**src/rtl/muldiv_unit.sv**
```systemverilog
// Iterative MIPS multiply/divide unit with HI/LO registers.
// Radix-2 shift-add multiply and restoring divide, one bit per cycle.
//
// state | meaning
// IDLE  | waiting for start; MTHI/MTLO writes accepted
// CALC  | WIDTH iterations of shift-add or shift-subtract
// FIX   | sign correction, HI/LO write, done pulse
module muldiv_unit #(
  parameter int WIDTH = 32
) (
  input  logic             clk,
  input  logic             reset,
  input  logic             start,
  input  logic [1:0]       op,
  input  logic [WIDTH-1:0] a,
  input  logic [WIDTH-1:0] b,
  input  logic             hi_we,
  input  logic             lo_we,
  input  logic [WIDTH-1:0] wdata,
  output logic             busy,
  output logic             done,
  output logic             div_zero,
  output logic [WIDTH-1:0] hi,
  output logic [WIDTH-1:0] lo
);

  localparam int CW = (WIDTH > 1) ? $clog2(WIDTH) : 1;
  localparam logic [CW-1:0] LAST = CW'(WIDTH - 1);

  typedef enum logic [1:0] {IDLE, CALC, FIX} state_t;

  state_t state, state_nxt;

  logic [CW-1:0]      cnt;
  logic [2*WIDTH-1:0] acc;
  logic [WIDTH-1:0]   opd;
  logic [WIDTH-1:0]   a_raw;
  logic               is_div;
  logic               neg_q;
  logic               rneg_q;
  logic               dz_q;

  logic               a_neg, b_neg;
  logic [WIDTH-1:0]   a_abs, b_abs;
  logic [WIDTH:0]     mul_sum;
  logic [2*WIDTH-1:0] mul_next;
  logic [WIDTH:0]     div_shift, div_diff;
  logic [2*WIDTH-1:0] div_next;
  logic [2*WIDTH-1:0] prod_fix;
  logic [WIDTH-1:0]   quo_fix, rem_fix;
  logic [WIDTH-1:0]   hi_fix, lo_fix;

  always_ff @(posedge clk or negedge reset) begin
    if (!reset) state <= IDLE;
    else        state <= state_nxt;
  end

  always_comb begin
    state_nxt = state;
    case (state)
      IDLE:    if (start) state_nxt = CALC;
      CALC:    if (cnt == LAST) state_nxt = FIX;
      FIX:     state_nxt = IDLE;
      default: state_nxt = IDLE;
    endcase
  end

  assign busy = (state != IDLE);

  // Signed ops work on magnitudes; unsigned ops take operands as-is.
  assign a_neg = op[0] & a[WIDTH-1];
  assign b_neg = op[0] & b[WIDTH-1];
  assign a_abs = a_neg ? -a : a;
  assign b_abs = b_neg ? -b : b;

  // Multiply: acc = {partial product, remaining multiplier bits}.
  assign mul_sum  = {1'b0, acc[2*WIDTH-1:WIDTH]} + {1'b0, (acc[0] ? opd : {WIDTH{1'b0}})};
  assign mul_next = {mul_sum, acc[WIDTH-1:1]};

  // Divide: acc = {partial remainder, dividend shifting out / quotient shifting in}.
  assign div_shift = {acc[2*WIDTH-1:WIDTH], acc[WIDTH-1]};
  assign div_diff  = div_shift - {1'b0, opd};
  assign div_next  = div_diff[WIDTH] ? {div_shift[WIDTH-1:0], acc[WIDTH-2:0], 1'b0}
                                     : {div_diff[WIDTH-1:0],  acc[WIDTH-2:0], 1'b1};

  always_comb begin
    prod_fix = neg_q  ? -acc : acc;
    quo_fix  = neg_q  ? -acc[WIDTH-1:0] : acc[WIDTH-1:0];
    rem_fix  = rneg_q ? -acc[2*WIDTH-1:WIDTH] : acc[2*WIDTH-1:WIDTH];
    hi_fix   = prod_fix[2*WIDTH-1:WIDTH];
    lo_fix   = prod_fix[WIDTH-1:0];
    if (is_div) begin
      if (dz_q) begin
        hi_fix = a_raw;
        lo_fix = {WIDTH{1'b1}};
      end else begin
        hi_fix = rem_fix;
        lo_fix = quo_fix;
      end
    end
  end

  always_ff @(posedge clk or negedge reset) begin
    if (!reset) begin
      cnt      <= '0;
      acc      <= '0;
      opd      <= '0;
      a_raw    <= '0;
      is_div   <= 1'b0;
      neg_q    <= 1'b0;
      rneg_q   <= 1'b0;
      dz_q     <= 1'b0;
      hi       <= '0;
      lo       <= '0;
      done     <= 1'b0;
      div_zero <= 1'b0;
    end else begin
      done     <= 1'b0;
      div_zero <= 1'b0;
      case (state)
        IDLE: begin
          if (start) begin
            cnt    <= '0;
            is_div <= op[1];
            a_raw  <= a;
            neg_q  <= a_neg ^ b_neg;
            rneg_q <= a_neg;
            dz_q   <= op[1] & (b == '0);
            opd    <= op[1] ? b_abs : a_abs;
            acc    <= {{WIDTH{1'b0}}, (op[1] ? a_abs : b_abs)};
          end else begin
            if (hi_we) hi <= wdata;
            if (lo_we) lo <= wdata;
          end
        end
        CALC: begin
          acc <= is_div ? div_next : mul_next;
          cnt <= cnt + CW'(1);
        end
        FIX: begin
          hi       <= hi_fix;
          lo       <= lo_fix;
          done     <= 1'b1;
          div_zero <= dz_q;
        end
        default: ;
      endcase
    end
  end

endmodule

```
**config.mk**
```make
export PLATFORM = asap7
export DESIGN_NAME = muldiv_unit
export DESIGN_NICKNAME = d
export VERILOG_FILES = /design/src/rtl/muldiv_unit.sv
export SDC_FILE = /design/constraint.sdc
export NUM_CORES = 1
export LEC_CHECK = 0
export ABC_AREA = 0
export BUFFER_PORTS_ARGS = -buffer_cell BUFx2_ASAP7_75t_R
export CORE_ASPECT_RATIO = 1.75
export CORE_MARGIN = 0.75
export CORE_UTILIZATION = 45
export CORNER = BC
export DETAILED_ROUTE_END_ITERATION = 16
export PLACE_DENSITY = 0.69
export REMOVE_ABC_BUFFERS = 1
export SYNTH_ARGS = -nofsm -noshare
export SYNTH_HDL_FRONTEND = slang
export SYNTH_SLANG_ARGS = --single-unit
```
**constraint.sdc**
```tcl
# times in ps, capacitances in fF
create_clock -name clk -period 535 [get_ports clk]
set_clock_uncertainty 5 [all_clocks]
set_input_delay 107 -clock clk [delete_from_list [all_inputs] [get_ports clk]]
set_output_delay 107 -clock clk [all_outputs]
set_load 10 [all_outputs]
```
==> results.tsv, run 1 <==
stage	metric	value	unit
yosys	synth_flop_cell	DFFASRHQNx1	
drt	dr_wl_m3	4880	um
floorplan	num_rows	127	
grt	grt_pass1_vias	22400	
timing	fin_ws	89.8	ps
grt	grt_pass1_wl	13000	um
power	peakVddDrop	6.27	mV
drt	dr_wl_m4	791	um
critical_path	worstPathRequired	588	ps
cts	cts-root-buf	BUFx8	
cts	cts_sinks	205	
drt	drt_first_iter_violations	711	
drt	drc_errors	0	
yosys	async_reset_ff_share	100	%
grt	grt_usage	13.3	%
floorplan	design.die.area	769	um2
yosys	ys_seq_area_share	25.2	%
timing	fin_tns_setup	0	ps
final_layout	fillCellCount	3550	
worst_hold_path	hold_class	register to register	
final_layout	drive_above_1_share	39.6	%
drt	avgViaCountPerCell	8.51	
timing	setup_violations	0	
timing	finalCritPeriodShare	83.2	%
placement	gp_congestion	0.647	
critical_path	endpoint	acc[32]	
placement	place_hpwl	6780	um
drt	wirelength	8850	um
cts	cts_setup_buffers	0	
critical_path	critical_path.max_fanout	24	
critical_path	cp-startpoint	opd[0]	
floorplan	die_y	36.1	um
yosys	syn-cell-area	308	um2
timing	holdWs	39.5	ps
drt	drtPass1Iterations	7	
timing	slew_headroom	7.54	%
placement	preCtsSetupSlack	82.1	ps
final_layout	post-route-util	48.8	%
cts	clk_path_buf_depth	3	
yosys	syn_area_per_cell	0.124	um2
critical_path	rr_worst_depth	13	
final_layout	antennaDiodeCount	0	
final_layout	synthToLayoutAreaGrowth	7.38	%
cts	numCtsBuffers	12	
cts	path_clk_slew	16	ps
final_layout	final_cell_mix	AO21x1, XNOR2x2, DFFASRHQNx1, TIEHIx1, INVx1	
cts	cts_resized	0	
drt	vias	25300	
critical_path	start_kind	register	
floorplan	io_pins	170	
floorplan	start_util	45.5	%
timing	worst_slew_pin_slew	296	ps
timing	hold_viol	0	
critical_path	cp-end-kind	register	
timing	min_period	445	ps
drt	postRouteAntennaNets	0	
yosys	synth_cells	2482	
final_layout	fin_nets	2812	
timing	max_freq	2250	MHz
drt	post_drt_wl_per_cell	2.98	um
critical_path	path_class	register to register	
timing	slew_viol_final	0	
yosys	synth_cell_types	50	
power	powerDensity	23800	nW/um2
timing	rsz0062_at_grt	false	
power	p_leak	196	nW
yosys	synth_seq_cells	205	
floorplan	core	678	um2
critical_path	reg2reg_from	opd[0]	
critical_path	r2r-end	acc[32]	
drt	m2_length	2740	um
grt	grt-ovfl-total	0	
critical_path	r2r_slack	90	ps
critical_path	critPathArrivalTime	498	ps
yosys	yosysWarnings	1	
cts	htree_levels	1	
final_layout	layout_commonest_cell	AO21x1	
grt	grt_max_degree	78	
placement	port_buffers	169	
cts	hold_buffers	0	
flow_run	maxCapViolCount	0	
outcome	status	finished clean	
floorplan	chipWidth	21.3	um
cts	clk_latency	67	ps
cts	cts_tree	built	
cells by family after synthesis:
logic type               count (synthesis)  share of synthesized area, %
AO/OA/AOI/OAI                          794                          28.6
XOR/XNOR                               259                          13.5
adder cells (fa/ha/maj)                 45                          1.96
buffers and inverters                  400                          7.66
flip-flops                             205                          25.2
other                                    1                        0.0142
AND/OR/NAND/NOR                        778                          23.1
power breakdown:
group	internal, mW	total (mW)	switching (mW)
Sequential	1.05	1.54	0.494
Combinational	3.13	5.88	2.75
Clock	0.213	0.440	0.227
Total	4.39	7.86	3.47
area by class of cell:
type | count | area (um2) | area share (%)
clock inverter | 6 | 0.991 | 0.300
sequential | 205 | 77.7 | 23.5
tap | 254 | 7.41 | 2.24
clock buffer | 14 | 3.91 | 1.18
multi-input combinational | 1876 | 207 | 62.5
timing repair buffer | 212 | 16.5 | 4.99
tie | 205 | 8.97 | 2.71
inverter | 195 | 8.56 | 2.59
cells in the mapped netlist, types with 6 or more instances:
cell type    count  area (um2)
OAI21x1         26        3.03
MAJx2           43        5.64
AO21x1         256        22.4
OR4x1           29        2.96
AOI22x1          8        1.17
DFFASRHQNx1    205        77.7
AND3x1          78        6.82
OA31x2           6        1.31
AND5x1          16        1.87
OR5x1           21        2.45
AO22x1          15        1.97
NOR2x1         109        9.54
OR3x1           84        7.35
AO221x1         49        7.14
OA22x2          10        1.46
OR2x2           73        6.39
AOI21x1         76        8.86
BUFx3            8       0.700
NAND2x1        171        15.0
OAI22x1         13        1.90
XNOR2x2        226        36.2
AOI211x1         7        1.22
AND4x1          43        4.39
OA21x2         146        14.9
INVx1          194        8.49
AO32x1          25        2.92
OA211x2        135        15.7
AO222x2         13        2.27
AND2x2         136        11.9
BUFx2          197        14.4
XOR2x2          29        4.65
worst min path at each step:
stage	slack (ps)	startpoint	to	cells past startpoint
detailed placement	39	cnt[4]	cnt[4]	1
CTS	40	cnt[4]	cnt[4]	1
global placement	38	cnt[4]	cnt[4]	1
global route	40	cnt[4]	cnt[4]	1
floorplan	36	cnt[4]	cnt[4]	1
finish	39	cnt[4]	cnt[4]	1
metal layers:
metal | global-route usage [%] | vias to the layer above | share of wire (%)
M7 | 0.337 | - | 0.29
M6 | 0.0739 | 4 | 0.045
M5 | 4.30 | 4 | 4.7
M4 | 1.39 | 275 | 8.9
M3 | 31.2 | 1846 | 55
M2 | 26.9 | 14200 | 31
M1 | - | 8955 | -
per-stage QoR:
step	std cells	area (um2)	total power, mW
global placement	2947	326	7.30
global route	2967	331	8.05
detailed placement	2947	326	7.35
finish	2967	331	7.86
floorplan	2481	302	6.64
CTS	2967	331	7.79
worst max-delay path: stages (launching register included):
cell and delay, ps:
DFFASRHQNx1 57, INVx1 16, AND2x2 21, FAx1 23
MAJx2 25, OA21x2 17, OR2x2 18, AO211x2 26
AO21x1 22, AO21x1 33, AND3x1 80, AND2x2 31
XNOR2x2 25, AO222x2 29
sequential cells by signal, summed over array words and instances (netlist names), 2 cells and up:
name   flops
a_raw     32
acc       64
cnt        5
hi        32
lo        32
opd       32
state      2
Power figures use the tool's default switching activity.
==> run 2, diff against run 1 <==
==> constraint.sdc (replaced) <==
# times in ps, capacitances in fF
create_clock -name clk -period 405 [get_ports clk]
set_clock_uncertainty 5 [all_clocks]
set_input_delay 81 -clock clk [delete_from_list [all_inputs] [get_ports clk]]
set_output_delay 81 -clock clk [all_outputs]
set_load 10 [all_outputs]
==> results.tsv, run 2 (same netlist as run 1, synthesis figures left out) <==
stage	metric	value	unit	change
final_layout	antennaDiodeCount	0		unchanged
timing	finalCritPeriodShare	101	%	+17 points
drt	avgViaCountPerCell	8.43		-1.0%
drt	wirelength	8960	um	+1.2%
critical_path	start_kind	register		
grt	grt_max_degree	74		-5.1%
power	p_comb_share	77.2	%	+2.4 points
final_layout	final_cell_mix	AO21x1, XNOR2x2, DFFASRHQNx1, TIEHIx1, INVx1		
power	peakVddDrop	7.90	mV	+26%
worst_hold_path	hold_class	input pin to register		
worst_hold_path	min_to	a_raw[11]		
cts	cts_setup_buffers	0		unchanged
floorplan	die_y	36.1	um	unchanged
critical_path	reg2reg_from	acc[0]		
power	internal_power	5.89	mW	+34%
final_layout	largest_register	acc		
placement	gp_congestion	0.660		+2.0%
cts	htree_levels	1		unchanged
critical_path	critical_path.max_fanout	46		+92%
grt	grt_usage	13.6	%	+0.24 points
final_layout	post-route-util	49.9	%	+1.1 points
floorplan	io_pins	170		unchanged
final_layout	fillCellCount	3488		-1.7%
power	p_leak	203	nW	+3.7%
critical_path	rr_worst_depth	12		-1
critical_path	crit_path_cell_trace	BUFx6f -> BUFx6f -> BUFx6f -> OR5x1 -> AND3x1 -> OR2x2 -> OA21x2 -> OA31x2 -> OA21x2 -> OA211x2 -> OR3x1 -> AOI22x1		
drt	vias	25700		+1.7%
drt	drt_first_iter_violations	611		-14%
cts	cts-root-buf	BUFx8		
floorplan	num_rows	127		unchanged
power	p_clk_share	5.4	%	-0.2 points
timing	slew_viol_final	0		unchanged
power	seq_power_share	17.4	%	-2.2 points
cts	clk_latency	65	ps	about the same
power	powerDensity	31100	nW/um2	+31%
drt	drc_errors	0		unchanged
timing	slew_headroom	19.5	%	+12 points
timing	rsz0062_at_grt	false		
drt	post_drt_wl_per_cell	2.94	um	-1.5%
outcome	violations	negative setup slack		
grt	grt-ovfl-total	0		unchanged
flow_run	maxCapViolCount	0		unchanged
cts	cts_sinks	205		unchanged
critical_path	cp-end-kind	register		
placement	port_buffers	169		unchanged
floorplan	core	678	um2	unchanged
final_layout	largest_reg_flops	64		unchanged
critical_path	path_class	register to register		
timing	setup_violations	1		+1
floorplan	chipWidth	21.3	um	unchanged
timing	min_period	408	ps	-37.4 ps
grt	grt_pass1_wl	13200	um	+1.4%
drt	drtPass1Iterations	4		-3
final_layout	drive_above_1_share	41.4	%	+1.8 points
final_layout	layout_commonest_cell	AO21x1		
cts	clk_path_buf_depth	3		unchanged
timing	max_freq	2450	MHz	+9.2%
cts	hold_buffers	0		unchanged
outcome	status	finished, violations left		
cts	numCtsBuffers	12		unchanged
drt	postRouteAntennaNets	0		unchanged
timing	worst_slew_pin_slew	258	ps	-38.3 ps
power	p_sw	4.62	mW	+33%
worst_hold_path	hold_depth	2		+1
critical_path	worstPathRequired	448	ps	-141 ps
cts	path_clk_slew	17	ps	about the same
grt	grt_pass1_vias	23100		+2.9%
placement	place_hpwl	7020	um	+3.5%
critical_path	cp_common_cell	BUFx6f		
critical_path	r2r-end	acc[63]		
final_layout	regArea	77.7	um2	unchanged
floorplan	start_util	45.5	%	unchanged
timing	fin_ws	-2.77	ps	-92.6 ps
critical_path	r2r_slack	-3	ps	-93 ps
worst_hold_path	min-delay-start	a[11]		
cts	cts_resized	0		unchanged
critical_path	critPathArrivalTime	450	ps	-48 ps
critical_path	crit_path_max_incr_delay	53	ps	-26 ps
timing	hold_viol	0		unchanged
final_layout	multi_input_area	207	um2	unchanged
critical_path	cpMaxStageDelayCell	DFFASRHQNx1		
cts	cts_tree	built		
power	switching_share	44.0	%	-0.17 points
final_layout	fin_nets	2894		+2.9%
final_layout	synthToLayoutAreaGrowth	9.82	%	
placement	preCtsSetupSlack	-4.90	ps	-87.0 ps
floorplan	design.die.area	769	um2	unchanged
run 2: changes by cell type in the layout (fill, tap and decap cells not counted), sizes merged:
cell and change:
INV -2, BUF +83
run 2: layout make-up:
class	instances	area share [%]
timing repair buffer	294	7.16
clock buffer	15	1.15
clock inverter	4	0.246
tie	205	2.65
inverter	195	2.53
sequential	205	23.0
tap	254	2.19
multi-input combinational	1876	61.1
run 2: per-stage QoR:
step	hold WS, ps	power (mW)	cell area [um2]	cells	setup TNS, ps
after floorplan	36.3	8.77	302	2481	-19734
after global placement	37.8	9.80	334	3029	-5.65
after detailed placement	38.6	9.86	334	3029	-17.0
after CTS	23.7	10.4	338	3048	0
after global routing	25.4	10.8	338	3048	0
final	27.0	10.5	338	3048	-2.77
run 2: worst max path at each step:
stage                       from       to  slack [ps]
after floorplan           acc[0]  acc[60]        -298
after global placement     a[10]  acc[25]          -4
after detailed placement    a[4]  acc[25]          -5
after CTS                 acc[0]  acc[57]          21
after global routing      acc[0]  acc[63]           7
final                     acc[0]  acc[63]          -3
run 2: power groups by stage:
stage | registers (mW) | clock network (mW) | logic [mW]
2_1_floorplan | 2.16 | 0 | 6.61
3_3_place_gp | 1.83 | 0 | 7.97
3_5_place_dp | 1.84 | 0 | 8.02
4_1_cts | 1.82 | 0.568 | 8.05
5_1_grt | 1.85 | 0.587 | 8.34
6_report | 1.83 | 0.567 | 8.12
run 2: critical path, delay by kind of cell, from the launching register on:
family / cells / cell delay [ps]
and+or+nand+nor: 4 / 107
AOI/OAI and AO/OA: 5 / 96
DFF: 1 / 53
buffers and inverters: 3 / 84
run 2: layer usage:
layer	vias up	wire, um	global-route usage [%]
M5	10	467	4.96
M4	314	840	1.59
M7	-	36	0.437
M2	14200	2680	26.7
M6	8	14	0.222
M1	9118	-	-
M3	2007	4930	31.8
==> run 3, diff against run 2 <==
--- a/config.mk
+++ b/config.mk
@@ -9,10 +9,11 @@
 export BUFFER_PORTS_ARGS = -buffer_cell BUFx2_ASAP7_75t_R
 export CORE_ASPECT_RATIO = 1.75
 export CORE_MARGIN = 0.75
-export CORE_UTILIZATION = 45
+export CORE_UTILIZATION = 56
 export CORNER = BC
 export DETAILED_ROUTE_END_ITERATION = 16
-export PLACE_DENSITY = 0.69
+export GPL_TIMING_DRIVEN = 0
+export PLACE_DENSITY = 0.82
 export REMOVE_ABC_BUFFERS = 1
 export SYNTH_ARGS = -nofsm -noshare
 export SYNTH_HDL_FRONTEND = slang
==> results.tsv, run 3 (same netlist as run 1, synthesis figures left out) <==
stage	metric	value	unit	change
critical_path	rr_worst_depth	11		-1
placement	port_buffers	169		unchanged
drt	drc_errors	0		unchanged
cts	cts_tree	built		
cts	cts-root-buf	BUFx8		
floorplan	io_pins	170		unchanged
drt	avgViaCountPerCell	8.62		+2.3%
critical_path	reg2reg_from	acc[59]		
power	p_comb_share	75.0	%	-2.2 points
floorplan	core	545	um2	-20%
drt	m2_length	2350	um	-12%
timing	fin_ws	-1.85	ps	+0.921 ps
drt	dr_wl_m4	1030	um	+22%
floorplan	die_y	32.5	um	-9.9%
drt	drt_first_iter_violations	591		-3.3%
timing	finalCritPeriodShare	100	%	-0.23 points
grt	grt_pass1_vias	22800		-1.1%
outcome	status	finished, violations left		
critical_path	path_class	input pin to register		
drt	vias	25600		-0.13%
final_layout	synthToLayoutAreaGrowth	9.66	%	
power	p_clk_share	5.9	%	+0.5 points
critical_path	worstPathRequired	447	ps	about the same
outcome	violations	negative setup slack		
critical_path	critical_path.max_fanout	63		+37%
floorplan	start_util	56.5	%	+11 points
power	powerDensity	31500	nW/um2	+1.4%
grt	grt-ovfl-total	0		unchanged
flow_run	maxCapViolCount	0		unchanged
power	p_sw	4.62	mW	about the same
power	internal_power	6.03	mW	+2.3%
critical_path	crit_path_cell_trace	BUFx2 -> INVx2 -> NAND2x1 -> OA222x2		
drt	post_drt_wl_per_cell	2.86	um	-2.7%
power	switching_share	43.4	%	-0.57 points
drt	postRouteAntennaNets	0		unchanged
placement	gp_congestion	0.635		-3.9%
cts	clk_path_buf_depth	3		unchanged
timing	slew_headroom	10.4	%	-9.1 points
drt	drtPass1Iterations	6		+2
critical_path	crit_path_max_incr_delay	118	ps	+65 ps
timing	rsz0062_at_grt	true		
power	p_leak	205	nW	+0.97%
critical_path	start_kind	input pin		
final_layout	layout_commonest_cell	AO21x1		
grt	grt_usage	15.8	%	+2.2 points
timing	slew_viol_final	0		unchanged
grt	grt_pass1_wl	12500	um	-5.2%
final_layout	drive_above_1_share	40.8	%	-0.58 points
final_layout	instances_no_fill	2976		-2.4%
floorplan	design.die.area	626	um2	-19%
critical_path	r2r_slack	1	ps	+4 ps
power	peakVddDrop	7.42	mV	-6.0%
cts	cts_sinks	205		unchanged
critical_path	r2r-end	acc[61]		
timing	fin_tns_setup	-2.12	ps	+0.658 ps
cts	numCtsBuffers	12		unchanged
floorplan	chipWidth	19.2	um	-9.6%
drt	wirelength	8520	um	-5.0%
final_layout	antennaDiodeCount	0		unchanged
cts	path_clk_slew	17	ps	about the same
final_layout	largest_reg_flops	64		unchanged
floorplan	num_rows	114		-10%
final_layout	fin_nets	2847		-1.6%
grt	grt_max_degree	75		+1.4%
power	seq_power_share	19.1	%	+1.7 points
timing	max_freq	2460	MHz	+0.23%
timing	hold_viol	0		unchanged
worst_hold_path	hold_class	input pin to async pin		
drt	dr_wl_m3	4560	um	-7.4%
placement	dp_cells	2901		-4.2%
final_layout	largest_register	acc		
final_layout	fillCellCount	2793		-20%
timing	setup_violations	2		+1
critical_path	cp-end-kind	register		
cts	htree_levels	1		unchanged
timing	worst_slew_pin_slew	287	ps	+29.2 ps
critical_path	cpMaxStageDelayCell	INVx2		
placement	place_hpwl	6400	um	-8.8%
critical_path	critPathArrivalTime	449	ps	about the same
cts	clk_latency	64	ps	about the same
timing	min_period	407	ps	-0.921 ps
timing	holdWs	8.95	ps	-18.0 ps
final_layout	final_cell_mix	AO21x1, XNOR2x2, DFFASRHQNx1, TIEHIx1, INVx1		
[run 3: cell types whose count changed in the layout (fill, tap and decap cells not counted), moves of 4 or more]
cell,before,now
BUFx16f,10,20
AO21x1,256,252
BUFx10,0,5
BUFx12f,0,5
BUFx12,0,5
AO21x2,0,4
BUFx3,109,50
BUFx6f,16,5
[run 3: worst max-delay path: cells and delay by family]
kind | cells | cell delay [ps]
buf+inv | 2 | 172
simple gates | 1 | 73
compound gates | 1 | 39
[run 3: per-stage QoR]
step	power (mW)	util, %	setup slack [ps]	cell area (um2)
after floorplan	8.77	-	-298	302
after global placement	9.69	58.9	-425	321
after detailed placement	9.73	60.0	-96.9	327
after CTS	10.4	61.4	0.109	335
after global routing	10.9	62.0	-2.15	338
final	10.7	62.0	-1.85	338
[run 3: repair_timing]
action	4_1_cts	5_1_grt
hold buffers	0	0
gates resized for setup	5	10
endpoints found under the setup margin	64	25
pin swaps	1	9
gates cloned	0	1
setup buffers	23	33
[run 3: worst max path at each step]
stage	from	slack (ps)	to	cells after the start
3_5_place_dp	op[1]	-97	opd[31]	4
3_3_place_gp	acc[0]	-425	acc[60]	11
6_report	op[1]	-2	opd[31]	4
5_1_grt	opd[17]	-2	acc[58]	11
4_1_cts	acc[47]	0.1	acc[61]	11
2_1_floorplan	acc[0]	-298	acc[60]	11
[run 3: power by group through the flow]
stage	clock, mW	sequential, mW	combinational, mW
6_report	0.628	2.03	7.99
5_1_grt	0.648	2.05	8.17
4_1_cts	0.628	2.06	7.73
3_5_place_dp	0	2.20	7.53
3_3_place_gp	0	2.30	7.39
2_1_floorplan	0	2.16	6.61
[run 3: cell type report]
cell class | count | area (um2) | area share (%)
flip-flops and latches | 205 | 77.7 | 23.0
repair buffers | 247 | 23.5 | 6.96
well taps | 228 | 6.65 | 1.97
inverters | 195 | 8.60 | 2.55
multi-input cells | 1876 | 207 | 61.3
clock buffers | 17 | 4.67 | 1.38
tie cells | 205 | 8.97 | 2.65
clock inverters | 3 | 0.744 | 0.220
[run 3: layer usage]
layer / part of all wire (%) / GRT usage [%] / up-vias
M3: 54 / 36.0 / 2345
M1: - / - / 9027
M7: 0.082 / 0.131 / -
M6: 0.14 / 0.113 / 4
M4: 12 / 2.01 / 352
M2: 28 / 31.5 / 13900
M5: 6.5 / 6.53 / 11
